### src/rtl/pss_pkg.sv
// rtl/pss_pkg.sv - shared constants and state type for the NR PSS generator and correlator
package pss_pkg;

  localparam int         PSS_LEN    = 127;
  localparam logic [6:0] LFSR_INIT  = 7'b1110110;
  localparam int         CELL_SHIFT = 43;
  localparam int         DC_OFFSET  = 63;

  typedef enum logic [1:0] {
    IDLE,
    SEEK,
    STREAM
  } pss_state_e;

  // LFSR steps needed so that the current bit is d(63), the DC subcarrier of bin 0
  function automatic logic [6:0] seek_len(input logic [1:0] n_id_2);
    return 7'((DC_OFFSET + CELL_SHIFT * int'(n_id_2)) % PSS_LEN);
  endfunction

endpackage

### src/rtl/pss_lfsr.sv
// rtl/pss_lfsr.sv - 7-bit m-sequence LFSR, x(i+7) = x(i+4) ^ x(i); s[0] is the current bit x(i)
module pss_lfsr
  import pss_pkg::*;
(
  input  logic clk_i,
  input  logic reset_i,
  input  logic load_i,
  input  logic step_i,
  output logic bit_o,
  output logic next_bit_o
);

  logic [6:0] s;

  always_ff @(posedge clk_i) begin
    if (reset_i) begin
      s <= LFSR_INIT;
    end else if (load_i) begin
      s <= LFSR_INIT;
    end else if (step_i) begin
      s <= {s[4] ^ s[0], s[6:1]};
    end
  end

  assign bit_o      = s[0];
  // bit that becomes current after one step, for callers that register ahead
  assign next_bit_o = s[1];

endmodule

### src/rtl/pss_freq_gen.sv
// rtl/pss_freq_gen.sv - frequency-domain NR PSS symbol source, one NFFT-bin symbol per start
module pss_freq_gen
  import pss_pkg::*;
#(
  parameter int NFFT   = 256,
  parameter int OUT_DW = 32,
  parameter int AMP    = 16384
) (
  input  logic              clk_i,
  input  logic              reset_i,
  input  logic              start_i,
  input  logic [1:0]        N_id_2_i,
  output logic [OUT_DW-1:0] m_axis_out_tdata,
  output logic              m_axis_out_tvalid,
  input  logic              m_axis_out_tready,
  output logic              m_axis_out_tlast,
  output logic              busy_o
);

  localparam int              BW       = $clog2(NFFT);
  localparam int              HW       = OUT_DW / 2;
  localparam logic [BW-1:0]   LAST_BIN = BW'(NFFT - 1);
  localparam logic [BW-1:0]   LO_END   = BW'(DC_OFFSET);
  localparam logic [BW-1:0]   HI_START = BW'(NFFT - DC_OFFSET);
  localparam logic [HW-1:0]   AMP_POS  = HW'(AMP);
  localparam logic [HW-1:0]   AMP_NEG  = HW'(-AMP);

  pss_state_e        state, state_nxt;
  logic [6:0]        seek_cnt;
  logic [BW-1:0]     bin_cnt, bin_nxt;
  logic              lfsr_load, lfsr_step, lfsr_bit, lfsr_next_bit;
  logic              handshake, next_bit_sel;
  logic [OUT_DW-1:0] next_word, first_word;

  function automatic logic is_data(input logic [BW-1:0] b);
    return (b <= LO_END) || (b >= HI_START);
  endfunction

  pss_lfsr u_lfsr (
    .clk_i      (clk_i),
    .reset_i    (reset_i),
    .load_i     (lfsr_load),
    .step_i     (lfsr_step),
    .bit_o      (lfsr_bit),
    .next_bit_o (lfsr_next_bit)
  );

  assign handshake = m_axis_out_tvalid && m_axis_out_tready;
  assign busy_o    = (state != IDLE);

  always_ff @(posedge clk_i) begin
    if (reset_i) begin
      state <= IDLE;
    end else begin
      state <= state_nxt;
    end
  end

  always_comb begin
    state_nxt = state;
    lfsr_load = 1'b0;
    lfsr_step = 1'b0;
    case (state)
      IDLE: begin
        if (start_i && (N_id_2_i != 2'd3)) begin
          state_nxt = SEEK;
          lfsr_load = 1'b1;
        end
      end
      SEEK: begin
        lfsr_step = 1'b1;
        if (seek_cnt == 7'd1) begin
          state_nxt = STREAM;
        end
      end
      STREAM: begin
        if (handshake) begin
          lfsr_step = is_data(bin_cnt);
          if (bin_cnt == LAST_BIN) begin
            state_nxt = IDLE;
          end
        end
      end
      default: state_nxt = IDLE;
    endcase
  end

  // The output register holds the bin on offer, so the next bin is built one step ahead:
  // if the current bin consumes a sequence element, the following one is s[1], else s[0].
  always_comb begin
    bin_nxt      = bin_cnt + BW'(1);
    next_bit_sel = is_data(bin_cnt) ? lfsr_next_bit : lfsr_bit;
    next_word    = '0;
    if (is_data(bin_nxt)) begin
      next_word = {{HW{1'b0}}, (next_bit_sel ? AMP_NEG : AMP_POS)};
    end
    first_word = {{HW{1'b0}}, (lfsr_next_bit ? AMP_NEG : AMP_POS)};
  end

  always_ff @(posedge clk_i) begin
    if (reset_i) begin
      seek_cnt          <= '0;
      bin_cnt           <= '0;
      m_axis_out_tvalid <= 1'b0;
      m_axis_out_tlast  <= 1'b0;
      m_axis_out_tdata  <= '0;
    end else begin
      case (state)
        IDLE: begin
          if (lfsr_load) begin
            seek_cnt <= seek_len(N_id_2_i);
          end
        end
        SEEK: begin
          seek_cnt <= seek_cnt - 7'd1;
          if (seek_cnt == 7'd1) begin
            m_axis_out_tvalid <= 1'b1;
            m_axis_out_tdata  <= first_word;
            m_axis_out_tlast  <= 1'b0;
            bin_cnt           <= '0;
          end
        end
        STREAM: begin
          if (handshake) begin
            if (bin_cnt == LAST_BIN) begin
              m_axis_out_tvalid <= 1'b0;
              m_axis_out_tlast  <= 1'b0;
              m_axis_out_tdata  <= '0;
              bin_cnt           <= '0;
            end else begin
              bin_cnt          <= bin_nxt;
              m_axis_out_tdata <= next_word;
              m_axis_out_tlast <= (bin_nxt == LAST_BIN);
            end
          end
        end
        default: ;
      endcase
    end
  end

endmodule

### config.mk
export PLATFORM = asap7
export DESIGN_NAME = pss_freq_gen
export DESIGN_NICKNAME = d
export VERILOG_FILES = /design/src/rtl/pss_pkg.sv /design/src/rtl/pss_lfsr.sv /design/src/rtl/pss_freq_gen.sv
export SDC_FILE = /design/constraint.sdc
export NUM_CORES = 1
export LEC_CHECK = 0
export BUFFER_PORTS_ARGS = -buffer_cell BUFx4_ASAP7_75t_R
export CELL_PAD_IN_SITES_DETAIL_PLACEMENT = 1
export CELL_PAD_IN_SITES_GLOBAL_PLACEMENT = 1
export CORE_MARGIN = 1
export CORE_UTILIZATION = 39
export CORNER = WC
export CTS_BUF_LIST = BUFx8_ASAP7_75t_R
export CTS_CLUSTER_DIAMETER = 15
export DETAILED_ROUTE_END_ITERATION = 6
export PLACE_DENSITY_LB_ADDON = 0.1
export SLEW_MARGIN = 20
export SYNTH_ARGS = -nofsm -noshare
export SYNTH_HDL_FRONTEND = slang
export SYNTH_SLANG_ARGS = --single-unit
### constraint.sdc
# times in ps, capacitances in fF
create_clock -name clk_i -period 430 [get_ports clk_i]
set_input_delay 86 -clock clk_i [delete_from_list [all_inputs] [get_ports clk_i]]
set_output_delay 86 -clock clk_i [all_outputs]
set_load 5 [all_outputs]
Yosys cells after proc, flatten, opt, wreduce, memory -nomap -nowiden:

Cells that the tools add are included.

* add/sub/neg operators: 3
* multiply operators: 1
* div/mod/pow operators: 1
* $lt $le $gt $ge: 4
* equality and inequality tests: 11
* mux-type cells: 31
* bitwise operators: 1
* reduce and logical (&&, ||, !) cells: 13

Operators with widths (count)
* 2-to-1 mux 32 bit: 3
* one-hot mux 32 bit (2 select lines): 1
* 2-to-1 mux 16 bit: 3
* modulo 32 x 8 -> 32 bit (second input constant): 1
* 2-to-1 mux 8 bit: 3
* == test 8 bit (second input constant): 2
* greater-or-equal comparator 8 bit (second input constant): 2
* less-or-equal comparator 8 x 6 -> 1 bit (second input constant): 2
* one-hot mux 8 bit (2 select lines): 1
* one-hot mux 7 bit (2 select lines): 1
* inequality test 2 bit (second input constant): 6
* 2-to-1 mux 1 bit: 10
* adder 6 x 8 -> 9 bit (first input constant): 1
* adder 8 x 1 -> 8 bit (second input constant): 1
* multiplier 6 x 2 -> 8 bit (first input constant): 1
* 2-to-1 mux 2 bit: 4
* AND reduction 4 bit: 2
* == test 7 x 1 -> 1 bit (second input constant): 1
* 2-to-1 mux 7 bit: 1
* subtractor 7 x 1 -> 7 bit (second input constant): 1
* one-hot mux 1 bit (2 select lines): 3
* one-hot mux 2 bit (3 select lines): 1
* nonzero test 2 bit: 3
* AND reduction 3 bit: 1
* 8 further kinds: 10

* flip-flop bits (word level): 58
* output and inout port bits: 35
* word-level logic and storage cells: 72

Depth between registers and ports, before layout:

Gate-level depths: netlist of run 1.

* word-level depth: 8
* gate-level depth with buffers: 8
* depth with buffers taken out: 5

Hierarchy:

From an unflattened synthesis of run 1, not the netlist that was laid out.

* cell total of the unflattened synthesis: 220
* area total of the unflattened synthesis: 26.171 sq um

Modules (own cells, without submodules)
* pss_freq_gen: instances 1, cells each 185, area each 21.126 sq um, seq. area each 6.124 sq um
* pss_lfsr: instances 1, cells each 35, area each 5.045 sq um, seq. area each 2.041 sq um

Least setup slack after synthesis of run 1:

OpenSTA, ideal clock, no wires.

* path kind: register to register
* from: register m_axis_out_tvalid
* to: register bin_cnt[2]
* setup time: 27.6 ps
* arrival time: 399.6 ps
* setup slack: 2.8 ps
* stages on the path, launching flop included: 8
* path buffers: 2
* clock period less this slack: 427.2 ps
* cells stage by stage: DFFHQNx1 -> INVx1 -> AND4x1 -> BUFx2 -> AO21x1 -> AO21x1 -> OA211x2 -> BUFx2

* cells in the longest elaborated chain, start to end: 3

RTL lines
* start: declaration: line pss_freq_gen.sv:14 `output logic m_axis_out_tvalid,`
* start signal: assignment: line pss_freq_gen.sv:104 `m_axis_out_tvalid <= 1'b0;`
* start signal: assignment: line pss_freq_gen.sv:117 `m_axis_out_tvalid <= 1'b1;`
* start signal: assignment: line pss_freq_gen.sv:126 `m_axis_out_tvalid <= 1'b0;`
* logical AND 1 bit: line pss_freq_gen.sv:48 `assign handshake = m_axis_out_tvalid && m_axis_out_tready;`
* inequality test 2 bit (no source line)
* AND reduction 3 bit (no source line)
* end signal: assignment: line pss_freq_gen.sv:131 `bin_cnt <= bin_nxt;`
* end: declaration: line pss_freq_gen.sv:30 `logic [BW-1:0] bin_cnt, bin_nxt;`

No other way between the ends.
A chain may end at the register's enable or synchronous reset.

Final worst setup path of run 1:

* from: register state[0]
* to: output busy_o

* cells in the longest elaborated chain, start to end: 1

RTL lines
* start: declaration: line pss_freq_gen.sv:28 `pss_state_e state, state_nxt;`
* start signal: assignment: line pss_freq_gen.sv:55 `state <= state_nxt;`
* nonzero test 2 bit: line pss_freq_gen.sv:49 `assign busy_o = (state != IDLE);`
* end: declaration: line pss_freq_gen.sv:17 `output logic busy_o`

No other way between the ends.

==> results of run 1 <==
==> layout make-up <==
type	count	area, um2
Fill cell	463	38.3
Multi-Input combinational cell	132	13.3
Sequential cell	28	8.16
Timing Repair Buffer	21	1.82
Tap cell	60	1.75
Tie cell	30	1.31
Inverter	27	1.28
Clock buffer	3	0.525
==> cells in the mapped netlist <==
| master | instances | area share, % |
|---|---|---|
| AND5x1 | 1 | 0.44 |
| AND4x1 | 7 | 2.7 |
| OR5x1 | 1 | 0.44 |
| AO21x2 | 3 | 1.1 |
| BUFx2 | 42 | 11 |
| AO22x1 | 1 | 0.49 |
| OAI21x1 | 7 | 3.1 |
| OR2x2 | 8 | 2.6 |
| AO32x1 | 1 | 0.44 |
| AOI221x1 | 2 | 1.5 |
| XOR2x2 | 2 | 1.2 |
| BUFx12f | 1 | 0.98 |
| OR3x1 | 5 | 1.6 |
| OA211x2 | 10 | 4.4 |
| NAND2x1 | 21 | 6.9 |
| AND3x1 | 10 | 3.3 |
| AOI21x1 | 4 | 1.7 |
| NAND3x1 | 1 | 0.60 |
| TIELOx1 | 1 | 0.16 |
| OA21x2 | 6 | 2.3 |
| INVx1 | 26 | 4.3 |
| OA221x2 | 1 | 0.87 |
| INVx8 | 1 | 0.55 |
| AO21x1 | 18 | 5.9 |
| AND2x2 | 10 | 3.3 |
| AO221x1 | 3 | 1.6 |
| OR4x1 | 3 | 1.1 |
| DFFHQNx1 | 28 | 31 |
| NOR2x1 | 7 | 2.3 |
| BUFx6f | 4 | 2.2 |
==> how the worst max path moves through the flow <==
stage,start,endpoint,cells after the start
floorplan,m_axis_out_tvalid$_SDFFE_PP0P_,bin_cnt[2]$_SDFFE_PP0P_,7
global placement,bin_cnt[7]$_SDFFE_PP0P_,u_lfsr.s[3]$_SDFFE_PP0P_,5
detailed placement,state[0]$_SDFFE_PP0P_,u_lfsr.s[3]$_SDFFE_PP0P_,5
CTS,state[0]$_SDFFE_PP0P_,busy_o,3
global route,state[0]$_SDFFE_PP0P_,busy_o,3
finish,state[0]$_SDFFE_PP0P_,busy_o,3
==> sequential cells by signal, summed over array words and instances, names as in the netlist <==
register	flops
state	2
m_axis_out_tvalid	1
m_axis_out_tdata	2
seek_cnt	7
bin_cnt	8
m_axis_out_tlast	1
u_lfsr.s	7
==> layer usage <==
layer,part of all wire (%),track usage [%]
M7,0,0
M6,0,0
M5,3.2,1.44
M4,6.3,1.83
M3,46,11.2
M2,44,13.5
==> metrics by stage <==
stage               cells  worst slack (ps)  utilization [%]  power, W
floorplan             264              2.82                -  0.000116
global placement      298              31.4             41.6  0.000116
detailed placement    298              26.5             41.6  0.000115
CTS                   301              21.9             42.4  0.000152
global route          301              12.5             42.4  0.000156
finish                301              23.8             42.4  0.000151
==> worst max-delay path: stages (launching register included) <==
cell	delay [ps]
DFFHQNx1	128
BUFx2	62
NAND2x1	16
BUFx4	48
==> placed cells by master (no fill, tap or decap), drive strengths merged, types with 2 or more instances in the layout <==
cell | Yosys | layout
DFFHQN | 28 | 28
NOR2 | 7 | 7
AOI21 | 4 | 4
OAI21 | 7 | 7
TIELO | 1 | 30
AO21 | 21 | 21
AOI221 | 2 | 2
INV | 27 | 27
BUF | 47 | 24
OA21 | 6 | 6
AND2 | 10 | 10
OR3 | 5 | 5
AND4 | 7 | 7
OR2 | 8 | 8
XOR2 | 2 | 2
NAND2 | 21 | 21
OA211 | 10 | 10
OR4 | 3 | 3
AND3 | 10 | 10
AO221 | 3 | 3
==> logic make-up after synthesis <==
kind of cell,Yosys count,share of synthesized area [%]
AOI/OAI and AO/OA,56,23.4
xor gates and xnor gates,2,1.20
buffers and inverters,74,19.4
DFF,28,30.5
other,1,0.164
and+or+nand+nor,74,25.2
==> where the power goes <==
part | internal [W] | switching [W] | total, W | leakage (nW)
Sequential | 0.0000665 | 0.00000410 | 0.0000707 | 77.2
Clock | 0.0000187 | 0.0000190 | 0.0000377 | 9.90
Combinational | 0.0000176 | 0.0000246 | 0.0000424 | 251
Total | 0.000103 | 0.0000477 | 0.000151 | 338
==> results.json, run 1 <==
{
  "m3WireLength_um": 228,
  "initial_core_util_pct": 40.2,
  "synth_area_um2": 26.7,
  "cts_tree": "built",
  "placed_cell_area_um2": 27.7,
  "hpwlAfterDp_um": 383,
  "wl_m4_um": 31,
  "cts_resized": 0,
  "gp_congestion": 0.519,
  "dieHeight_um": 10.3,
  "grt_usage_pct": 5.77,
  "syn_to_final_growth_pct": 5.45,
  "drv_slew": 0,
  "grt-ovfl-total": 0,
  "worstSetupEndpointType": "output port",
  "postCtsSetupRepairBufs": 0,
  "status": "finished, final reports clean",
  "peakVddDrop_v": 0.00155,
  "diodes": 0,
  "fmax_ghz": 2.46,
  "reg2regPathDepth": 5,
  "power.leakage_nw": 338,
  "arrival_ps": 320,
  "finalHoldViolations": 0,
  "finClkSkew_ps": 2.73,
  "setup_viol": 0,
  "grt_pass1_vias": 1755,
  "rows": 30,
  "drtAntennaViolNets": 0,
  "fp.dieArea_um2": 106,
  "syn_avg_cell_area_um2": 0.114,
  "cp.required_ps": 344,
  "r2r_setup_slack_ps": 26,
  "slew_headroom_pct": 61.8,
  "hold_path_class": "input port to register",
  "pin_count": 41,
  "vias": 1793,
  "core_area_um2": 66.5,
  "nets": 249,
  "finalWirelength_um": 493,
  "p_per_area_nw_per_um2": 5350,
  "ys_seq_area_share_pct": 30.5,
  "whs_ps": 61.3,
  "dr.pass1.iters": 2,
  "worstPathMaxFanout": 5,
  "finalInstanceArea_um2": 28.2,
  "synthCells": 235,
  "cts_root_buf": "BUFx8",
  "synth_cell_types": 30,
  "grt_pass1_wl_um": 804,
  "whs_endpoint": "bin_cnt[5]$_SDFFE_PP0P_",
  "cts_made_buffers": 3,
  "wire_per_inst_um": 1.64,
  "die_x_um": 10.3,
  "post-route-period-util_pct": 94.5,
  "grt_start_max_net_pins": 15,
  "clockBufferDepth": 2,
  "worst-setup-path-type": "register to output port",
  "maxCapViolCount": 0,
  "cts_sinks": 28,
  "hold_path_depth": 2,
  "tightest_slew_ps": 122,
  "htreeDepth": 1,
  "vias_per_cell": 5.96,
  "r2r-end": "u_lfsr.s[4]$_SDFFE_PP1P_",
  "ys_ff_latch": 28,
  "tns_ps": 0,
  "rsz0062_at_grt": "no",
  "clk_pin_slew_ps": 28,
  "fin_crit_ps": 406,
  "cts_hold_buf": 0,
  "min-delay-start": "reset_i",
  "yosysWarnings": 1,
  "insertion_delay_ps": 66,
  "drcViolationCount": 0,
  "drt_iter0_drc": 20,
  "start_kind": "register",
  "drive_above_1_share_pct": 27.0,
  "wl_m2_um": 217,
  "port_buffers": 10,
  "regToRegStartpoint": "state[0]$_SDFFE_PP0P_"
}
No activity file was read; power rests on OpenSTA's default activity.
==> run 2, diff against run 1 <==
--- a/config.mk
+++ b/config.mk
@@ -9,7 +9,7 @@
 export CELL_PAD_IN_SITES_DETAIL_PLACEMENT = 1
 export CELL_PAD_IN_SITES_GLOBAL_PLACEMENT = 1
 export CORE_MARGIN = 1
-export CORE_UTILIZATION = 39
+export CORE_UTILIZATION = 40
 export CORNER = WC
 export CTS_BUF_LIST = BUFx8_ASAP7_75t_R
 export CTS_CLUSTER_DIAMETER = 15
@@ -18,4 +18,6 @@
 export SLEW_MARGIN = 20
 export SYNTH_ARGS = -nofsm -noshare
 export SYNTH_HDL_FRONTEND = slang
+export SYNTH_HIERARCHICAL = 1
+export SYNTH_MINIMUM_KEEP_SIZE = 0
 export SYNTH_SLANG_ARGS = --single-unit
==> run 2 against run 1 <==
Net effect:
- via count fell by 0.11%
- die area fell by 3.7%
- highest routed layer unchanged
- sequential share of layout area fell by 0.060 points
- synthesized cell count fell by 6.4%
- largest power group unchanged
- register-to-register slack got worse by 4 ps
- clock skew rose by 0.90 ps
==> results.json, run 2 <==
{
  "worst-setup-path-type": "register to register",
  "drv_slew": 0,
  "p_switching_w": 0.0000453,
  "hold_path_class": "input port to register",
  "insertion_delay_ps": 67,
  "layout_common_cells": "TIELOx1, DFFHQNx1, INVx1, NAND2x1, AO21x1",
  "start_kind": "register",
  "drive_above_1_share_pct": 29.2,
  "initial_core_util_pct": 41.5,
  "cts_made_buffers": 3,
  "slew_headroom_pct": 64.2,
  "hpwlAfterDp_um": 411,
  "dieHeight_um": 10.1,
  "largest_register": "bin_cnt",
  "setup_viol": 0,
  "rows": 29,
  "yosys.area.top_type_share_pct": 31.2,
  "vias": 1791,
  "cp.required_ps": 475,
  "clk_pin_slew_ps": 29,
  "fin_cells": 291,
  "synthArstFlopShare_pct": 0,
  "grt_pass1_vias": 1784,
  "largest_register_ffs": 8,
  "synth_cell_types": 36,
  "die_x_um": 10.1,
  "status": "finished, final reports clean",
  "maxCapViolCount": 0,
  "power.total_w": 0.000150,
  "gp_congestion": 0.551,
  "finalHoldViolations": 0,
  "syn_to_final_growth_pct": 7.97,
  "reg_top3": "bin_cnt: 8 flops, seek_cnt: 7 flops, u_lfsr/s: 7 flops",
  "combPwrFrac_pct": 24.9,
  "synth_area_um2": 26.2,
  "p_seq_share_pct": 45.9,
  "ys_ff_latch": 28,
  "synth.largest_area_cell": "DFFHQNx1",
  "wire_per_inst_um": 1.77,
  "p_int_w": 0.000105,
  "cts_root_buf": "BUFx8",
  "placed_cells": 287,
  "finClkSkew_ps": 3.63,
  "diodes": 0,
  "arrival_ps": 453,
  "yosysMostFrequentCell": "BUFx2",
  "fin_crit_ps": 409,
  "synthFlopType": "DFFHQNx1",
  "post-route-period-util_pct": 95.0,
  "htreeDepth": 1,
  "place_ws_ps": 4.32,
  "fmax_ghz": 2.45,
  "peakVddDrop_v": 0.00149,
  "grt_usage_pct": 6.27,
  "drtAntennaViolNets": 0,
  "sw_frac_of_total_pct": 30.1,
  "worstPathMaxFanout": 10,
  "drt_iter0_drc": 37,
  "clockBufferDepth": 2,
  "clock_power_share_pct": 29.1,
  "power.leakage_nw": 343,
  "ys_seq_area_share_pct": 31.2,
  "fp.dieArea_um2": 102,
  "cts_tree": "built",
  "nets": 240,
  "core_area_um2": 63.0,
  "startpoint": "bin_cnt[7]$_SDFFE_PP0P_",
  "finalWirelength_um": 515,
  "pin_count": 41,
  "grt_start_max_net_pins": 16,
  "cts_sinks": 28,
  "drcViolationCount": 0,
  "whs_ps": 75.2,
  "synthCells": 220,
  "min-delay-start": "N_id_2_i[0]",
  "synth_area_leaders": "DFFHQNx1, BUFx2, AO21x1",
  "regToRegStartpoint": "bin_cnt[7]$_SDFFE_PP0P_",
  "finalWorstSetupSlack_ps": 21.4,
  "vias_per_cell": 6.15,
  "syn_avg_cell_area_um2": 0.119,
  "mostFrequentLayoutCell": "TIELOx1",
  "tightest_slew_ps": 114,
  "p_per_area_nw_per_um2": 5320,
  "worstSetupEndpointType": "register",
  "dr.pass1.iters": 3,
  "yosysWarnings": 33,
  "rsz0062_at_grt": "no",
  "synthTopCellsByCount": "BUFx2, DFFHQNx1, INVx1",
  "grt_pass1_wl_um": 805,
  "grt-ovfl-total": 0,
  "port_buffers": 10,
  "tns_ps": 0
}
run 2: changes by cell type in the layout (fill, tap and decap cells not counted), sizes merged, moves of 3 or more:
cell and delta:
OR2 -5, XNOR2 +3, OA21 +6, AO21 -6
OR4 +4, OA211 -5, OAI21 -5, NAND2 -6
run 2: per-layer routing:
metal  wire [um]  vias up  share of wire [%]  track usage [%]
M5            18        0                3.5             2.11
M4            55       14                 11             2.39
M2           216      972                 42             14.2
M3           225       96                 44             12.0
M1             -      709                  -                -
M7             0        -                  0                0
M6             0        0                  0                0
run 2: cell families (layout without fill, tap and decap cells):
family / Yosys count / after routing / share of synthesized area, %
AOI/OAI and AO/OA: 51 / 51 / 21.8
and+or+nand+nor: 68 / 68 / 26.3
buffers and inverters: 67 / 51 / 17.5
xor gates and xnor gates: 5 / 5 / 3.06
other: 1 / 30 / 0.167
DFF: 28 / 28 / 31.2
run 2: area by class of cell:
| type | instances | area, um2 |
|---|---|---|
| timing repair buffer | 21 | 1.82 |
| fill | 428 | 34.7 |
| multi-input combinational | 124 | 13.4 |
| tie | 30 | 1.31 |
| clock buffer | 4 | 0.700 |
| sequential | 28 | 8.16 |
| tap | 58 | 1.69 |
| inverter | 26 | 1.17 |
run 2: final timing paths:
check,endpoint,slack (ps),depth (start not counted)
min,seek_cnt[6]$_SDFFE_PP0P_,75,3
min reg2reg,seek_cnt[6]$_SDFFE_PP0P_,95,1
max reg2reg,u_lfsr/s[5]$_SDFFE_PP1P_,21,7
max,u_lfsr/s[5]$_SDFFE_PP1P_,21,7
run 2: repair_timing:
item	4_1_cts	5_1_grt
gates resized for setup	0	1
hold buffers	0	0
setup buffers	0	0
setup endpoints to repair	0	4
run 2: worst max-delay path: stages, from the launching register on:
cell,delay (ps)
DFFHQNx1,108
INVx1,25
AND4x2,55
NAND2x1,20
AO32x2,81
AND2x4,45
AO21x1,35
NAND2x1,16
run 2: through the flow:
step | instance area (um2) | utilization, %
after CTS | 28.2 | 44.8
after floorplan | 27.4 | -
final | 28.3 | 44.9
after global placement | 27.5 | 43.7
after detailed placement | 27.5 | 43.7
after global routing | 28.3 | 44.9
run 2: power groups by stage:
stage / clock [W] / sequential, W / combinational, W
after CTS: 0.0000444 / 0.0000690 / 0.0000371
after floorplan: 0 / 0.0000709 / 0.0000381
after global routing: 0.0000460 / 0.0000693 / 0.0000391
after detailed placement: 0 / 0.0000711 / 0.0000370
final: 0.0000438 / 0.0000690 / 0.0000374
after global placement: 0 / 0.0000711 / 0.0000367
==> run 3, diff against run 2 <==
--- a/config.mk
+++ b/config.mk
@@ -8,8 +8,7 @@
 export BUFFER_PORTS_ARGS = -buffer_cell BUFx4_ASAP7_75t_R
 export CELL_PAD_IN_SITES_DETAIL_PLACEMENT = 1
 export CELL_PAD_IN_SITES_GLOBAL_PLACEMENT = 1
-export CORE_MARGIN = 1
-export CORE_UTILIZATION = 40
+export CORE_UTILIZATION = 47
 export CORNER = WC
 export CTS_BUF_LIST = BUFx8_ASAP7_75t_R
 export CTS_CLUSTER_DIAMETER = 15
@@ -18,6 +17,4 @@
 export SLEW_MARGIN = 20
 export SYNTH_ARGS = -nofsm -noshare
 export SYNTH_HDL_FRONTEND = slang
-export SYNTH_HIERARCHICAL = 1
-export SYNTH_MINIMUM_KEEP_SIZE = 0
 export SYNTH_SLANG_ARGS = --single-unit
==> constraint.sdc (replaced) <==
# times in ps, capacitances in fF
create_clock -name clk_i -period 490 [get_ports clk_i]
set_input_delay 98 -clock clk_i [delete_from_list [all_inputs] [get_ports clk_i]]
set_output_delay 98 -clock clk_i [all_outputs]
set_load 5 [all_outputs]
==> run 3 against run 2 <==
Net effect:
- combinational power fell by 2%
- register-to-register slack improved by 40 ps
- core utilization rose by 5.5 points
- non-clock buffer count fell by 9
- total power fell by 8.6%
- cell area fell by 2.5%
- worst setup slack improved by 40 ps
- die area fell by 11%
- maximum frequency fell by 4.7%
- sequential share of layout area rose by 0.75 points
==> results.json, run 3 (same netlist as run 1, synthesis figures left out) <==
{
  "combPwrFrac_pct": 26.6,
  "finalHoldViolations": 0,
  "vias": 1815,
  "finalWorstSetupSlack_ps": 61.4,
  "crit_family": "flip-flops",
  "tns_ps": 0,
  "rsz0062_at_grt": "no",
  "mostFrequentLayoutCell": "TIELOx1",
  "tightest_slew_ps": 160,
  "path_cells": "INVx8 > OR5x1 > OA221x2 > OR2x2 > AO21x2",
  "cts_hold_buf": 0,
  "grt_pass1_wl_um": 817,
  "power.leakage_nw": 325,
  "p_seq_share_pct": 45.5,
  "gp_congestion": 0.533,
  "grt_pass1_vias": 1748,
  "post-route-period-util_pct": 87.5,
  "die_x_um": 9.54,
  "cp_slowest_cell": "DFFHQNx1",
  "slew_headroom_pct": 50.0,
  "arrival_ps": 495,
  "fmax_ghz": 2.33,
  "pin_count": 41,
  "dr.pass1.iters": 2,
  "layout_common_cells": "TIELOx1, DFFHQNx1, INVx1, NAND2x1, AO21x1",
  "hold_path_class": "input port to register",
  "cts_resized": 0,
  "drv_slew": 0,
  "finalWirelength_um": 509,
  "diodes": 0,
  "reg_top3": "bin_cnt: 8 flops, seek_cnt: 7 flops, u_lfsr.s: 7 flops",
  "drt_iter0_drc": 31,
  "syn_to_final_growth_pct": 3.00,
  "port_buffers": 10,
  "rows": 27,
  "drtAntennaViolNets": 0,
  "p_per_area_nw_per_um2": 4990,
  "cts_tree": "built",
  "cts_sinks": 28,
  "clk_pin_slew_ps": 29,
  "grt-ovfl-total": 0,
  "p_switching_w": 0.0000420,
  "fp.dieArea_um2": 91.0,
  "cts_made_buffers": 3,
  "clockBufferDepth": 2,
  "vias_per_cell": 6.32,
  "cp.required_ps": 557,
  "worstSetupEndpointType": "register",
  "whs_ps": 71.2,
  "max_stage_delay_ps": 146,
  "place_ws_ps": 60.1,
  "finClkSkew_ps": 4.32,
  "hpwlAfterDp_um": 398,
  "worst-setup-path-type": "register to register",
  "peakVddDrop_v": 0.00143,
  "initial_core_util_pct": 48.9,
  "final_util_pct": 50.3,
  "wire_per_inst_um": 1.77,
  "htreeDepth": 1,
  "setup_viol": 0,
  "postCtsSetupRepairBufs": 0,
  "drcViolationCount": 0,
  "start_kind": "register",
  "grt_usage_pct": 7.04,
  "drive_above_1_share_pct": 24.5,
  "grt_start_max_net_pins": 16,
  "worstPathMaxFanout": 14,
  "fin_crit_ps": 429,
  "status": "finished, final reports clean",
  "nets": 240,
  "clock_power_share_pct": 27.9,
  "sw_frac_of_total_pct": 30.6,
  "cts_root_buf": "BUFx8",
  "path_buf_inv": 1,
  "largest_register_ffs": 8,
  "maxCapViolCount": 0,
  "insertion_delay_ps": 67,
  "power.total_w": 0.000137,
  "p_int_w": 0.0000950,
  "core_area_um2": 54.7,
  "dieHeight_um": 9.54,
  "largest_register": "bin_cnt"
}
==> run 3: power by group through the flow <==
stage / combinational, W / clock [W] / sequential [W]
after floorplan: 0.0000391 / 0 / 0.0000631
after global placement: 0.0000357 / 0 / 0.0000643
after detailed placement: 0.0000363 / 0 / 0.0000644
after CTS: 0.0000364 / 0.0000386 / 0.0000625
after global routing: 0.0000383 / 0.0000402 / 0.0000627
final: 0.0000366 / 0.0000384 / 0.0000624
==> run 3: worst paths after layout <==
| check | from | end | slack [ps] | cells past startpoint |
|---|---|---|---|---|
| min reg2reg | bin_cnt[7]$_SDFFE_PP0P_ | bin_cnt[7]$_SDFFE_PP0P_ | 93 | 1 |
| min | reset_i | bin_cnt[5]$_SDFFE_PP0P_ | 71 | 2 |
| max | state[0]$_SDFFE_PP0P_ | u_lfsr.s[5]$_SDFFE_PP1P_ | 61 | 5 |
| max reg2reg | state[0]$_SDFFE_PP0P_ | u_lfsr.s[5]$_SDFFE_PP1P_ | 61 | 5 |
==> run 3: worst reg2reg max path: cells and delay by family (launching register included) <==
kind	cells	stage delay, ps
AND/OR/NAND/NOR	2	128
flip-flops	1	146
AO/OA/AOI/OAI	2	123
buffers and inverters	1	32
==> run 3: stage by stage <==
stage	instance area (um2)	cells
after global routing	27.5	287
after floorplan	28.0	264
after CTS	27.5	287
final	27.5	287
after global placement	26.8	283
after detailed placement	26.8	283
==> run 3: area by class of cell <==
class / count / area [um2]
clock buffers: 4 / 0.700
fillers: 425 / 27.2
inverters: 27 / 1.28
multi-input cells: 132 / 13.3
flip-flops and latches: 28 / 8.16
well taps: 54 / 1.57
tie cells: 30 / 1.31
repair buffers: 12 / 1.17
==> run 3: per-layer routing <==
layer	track usage (%)	wire length [um]
M2	15.6	205
M3	14.5	244
M4	2.11	39
M5	1.82	21
M6	0	0
M7	0	0
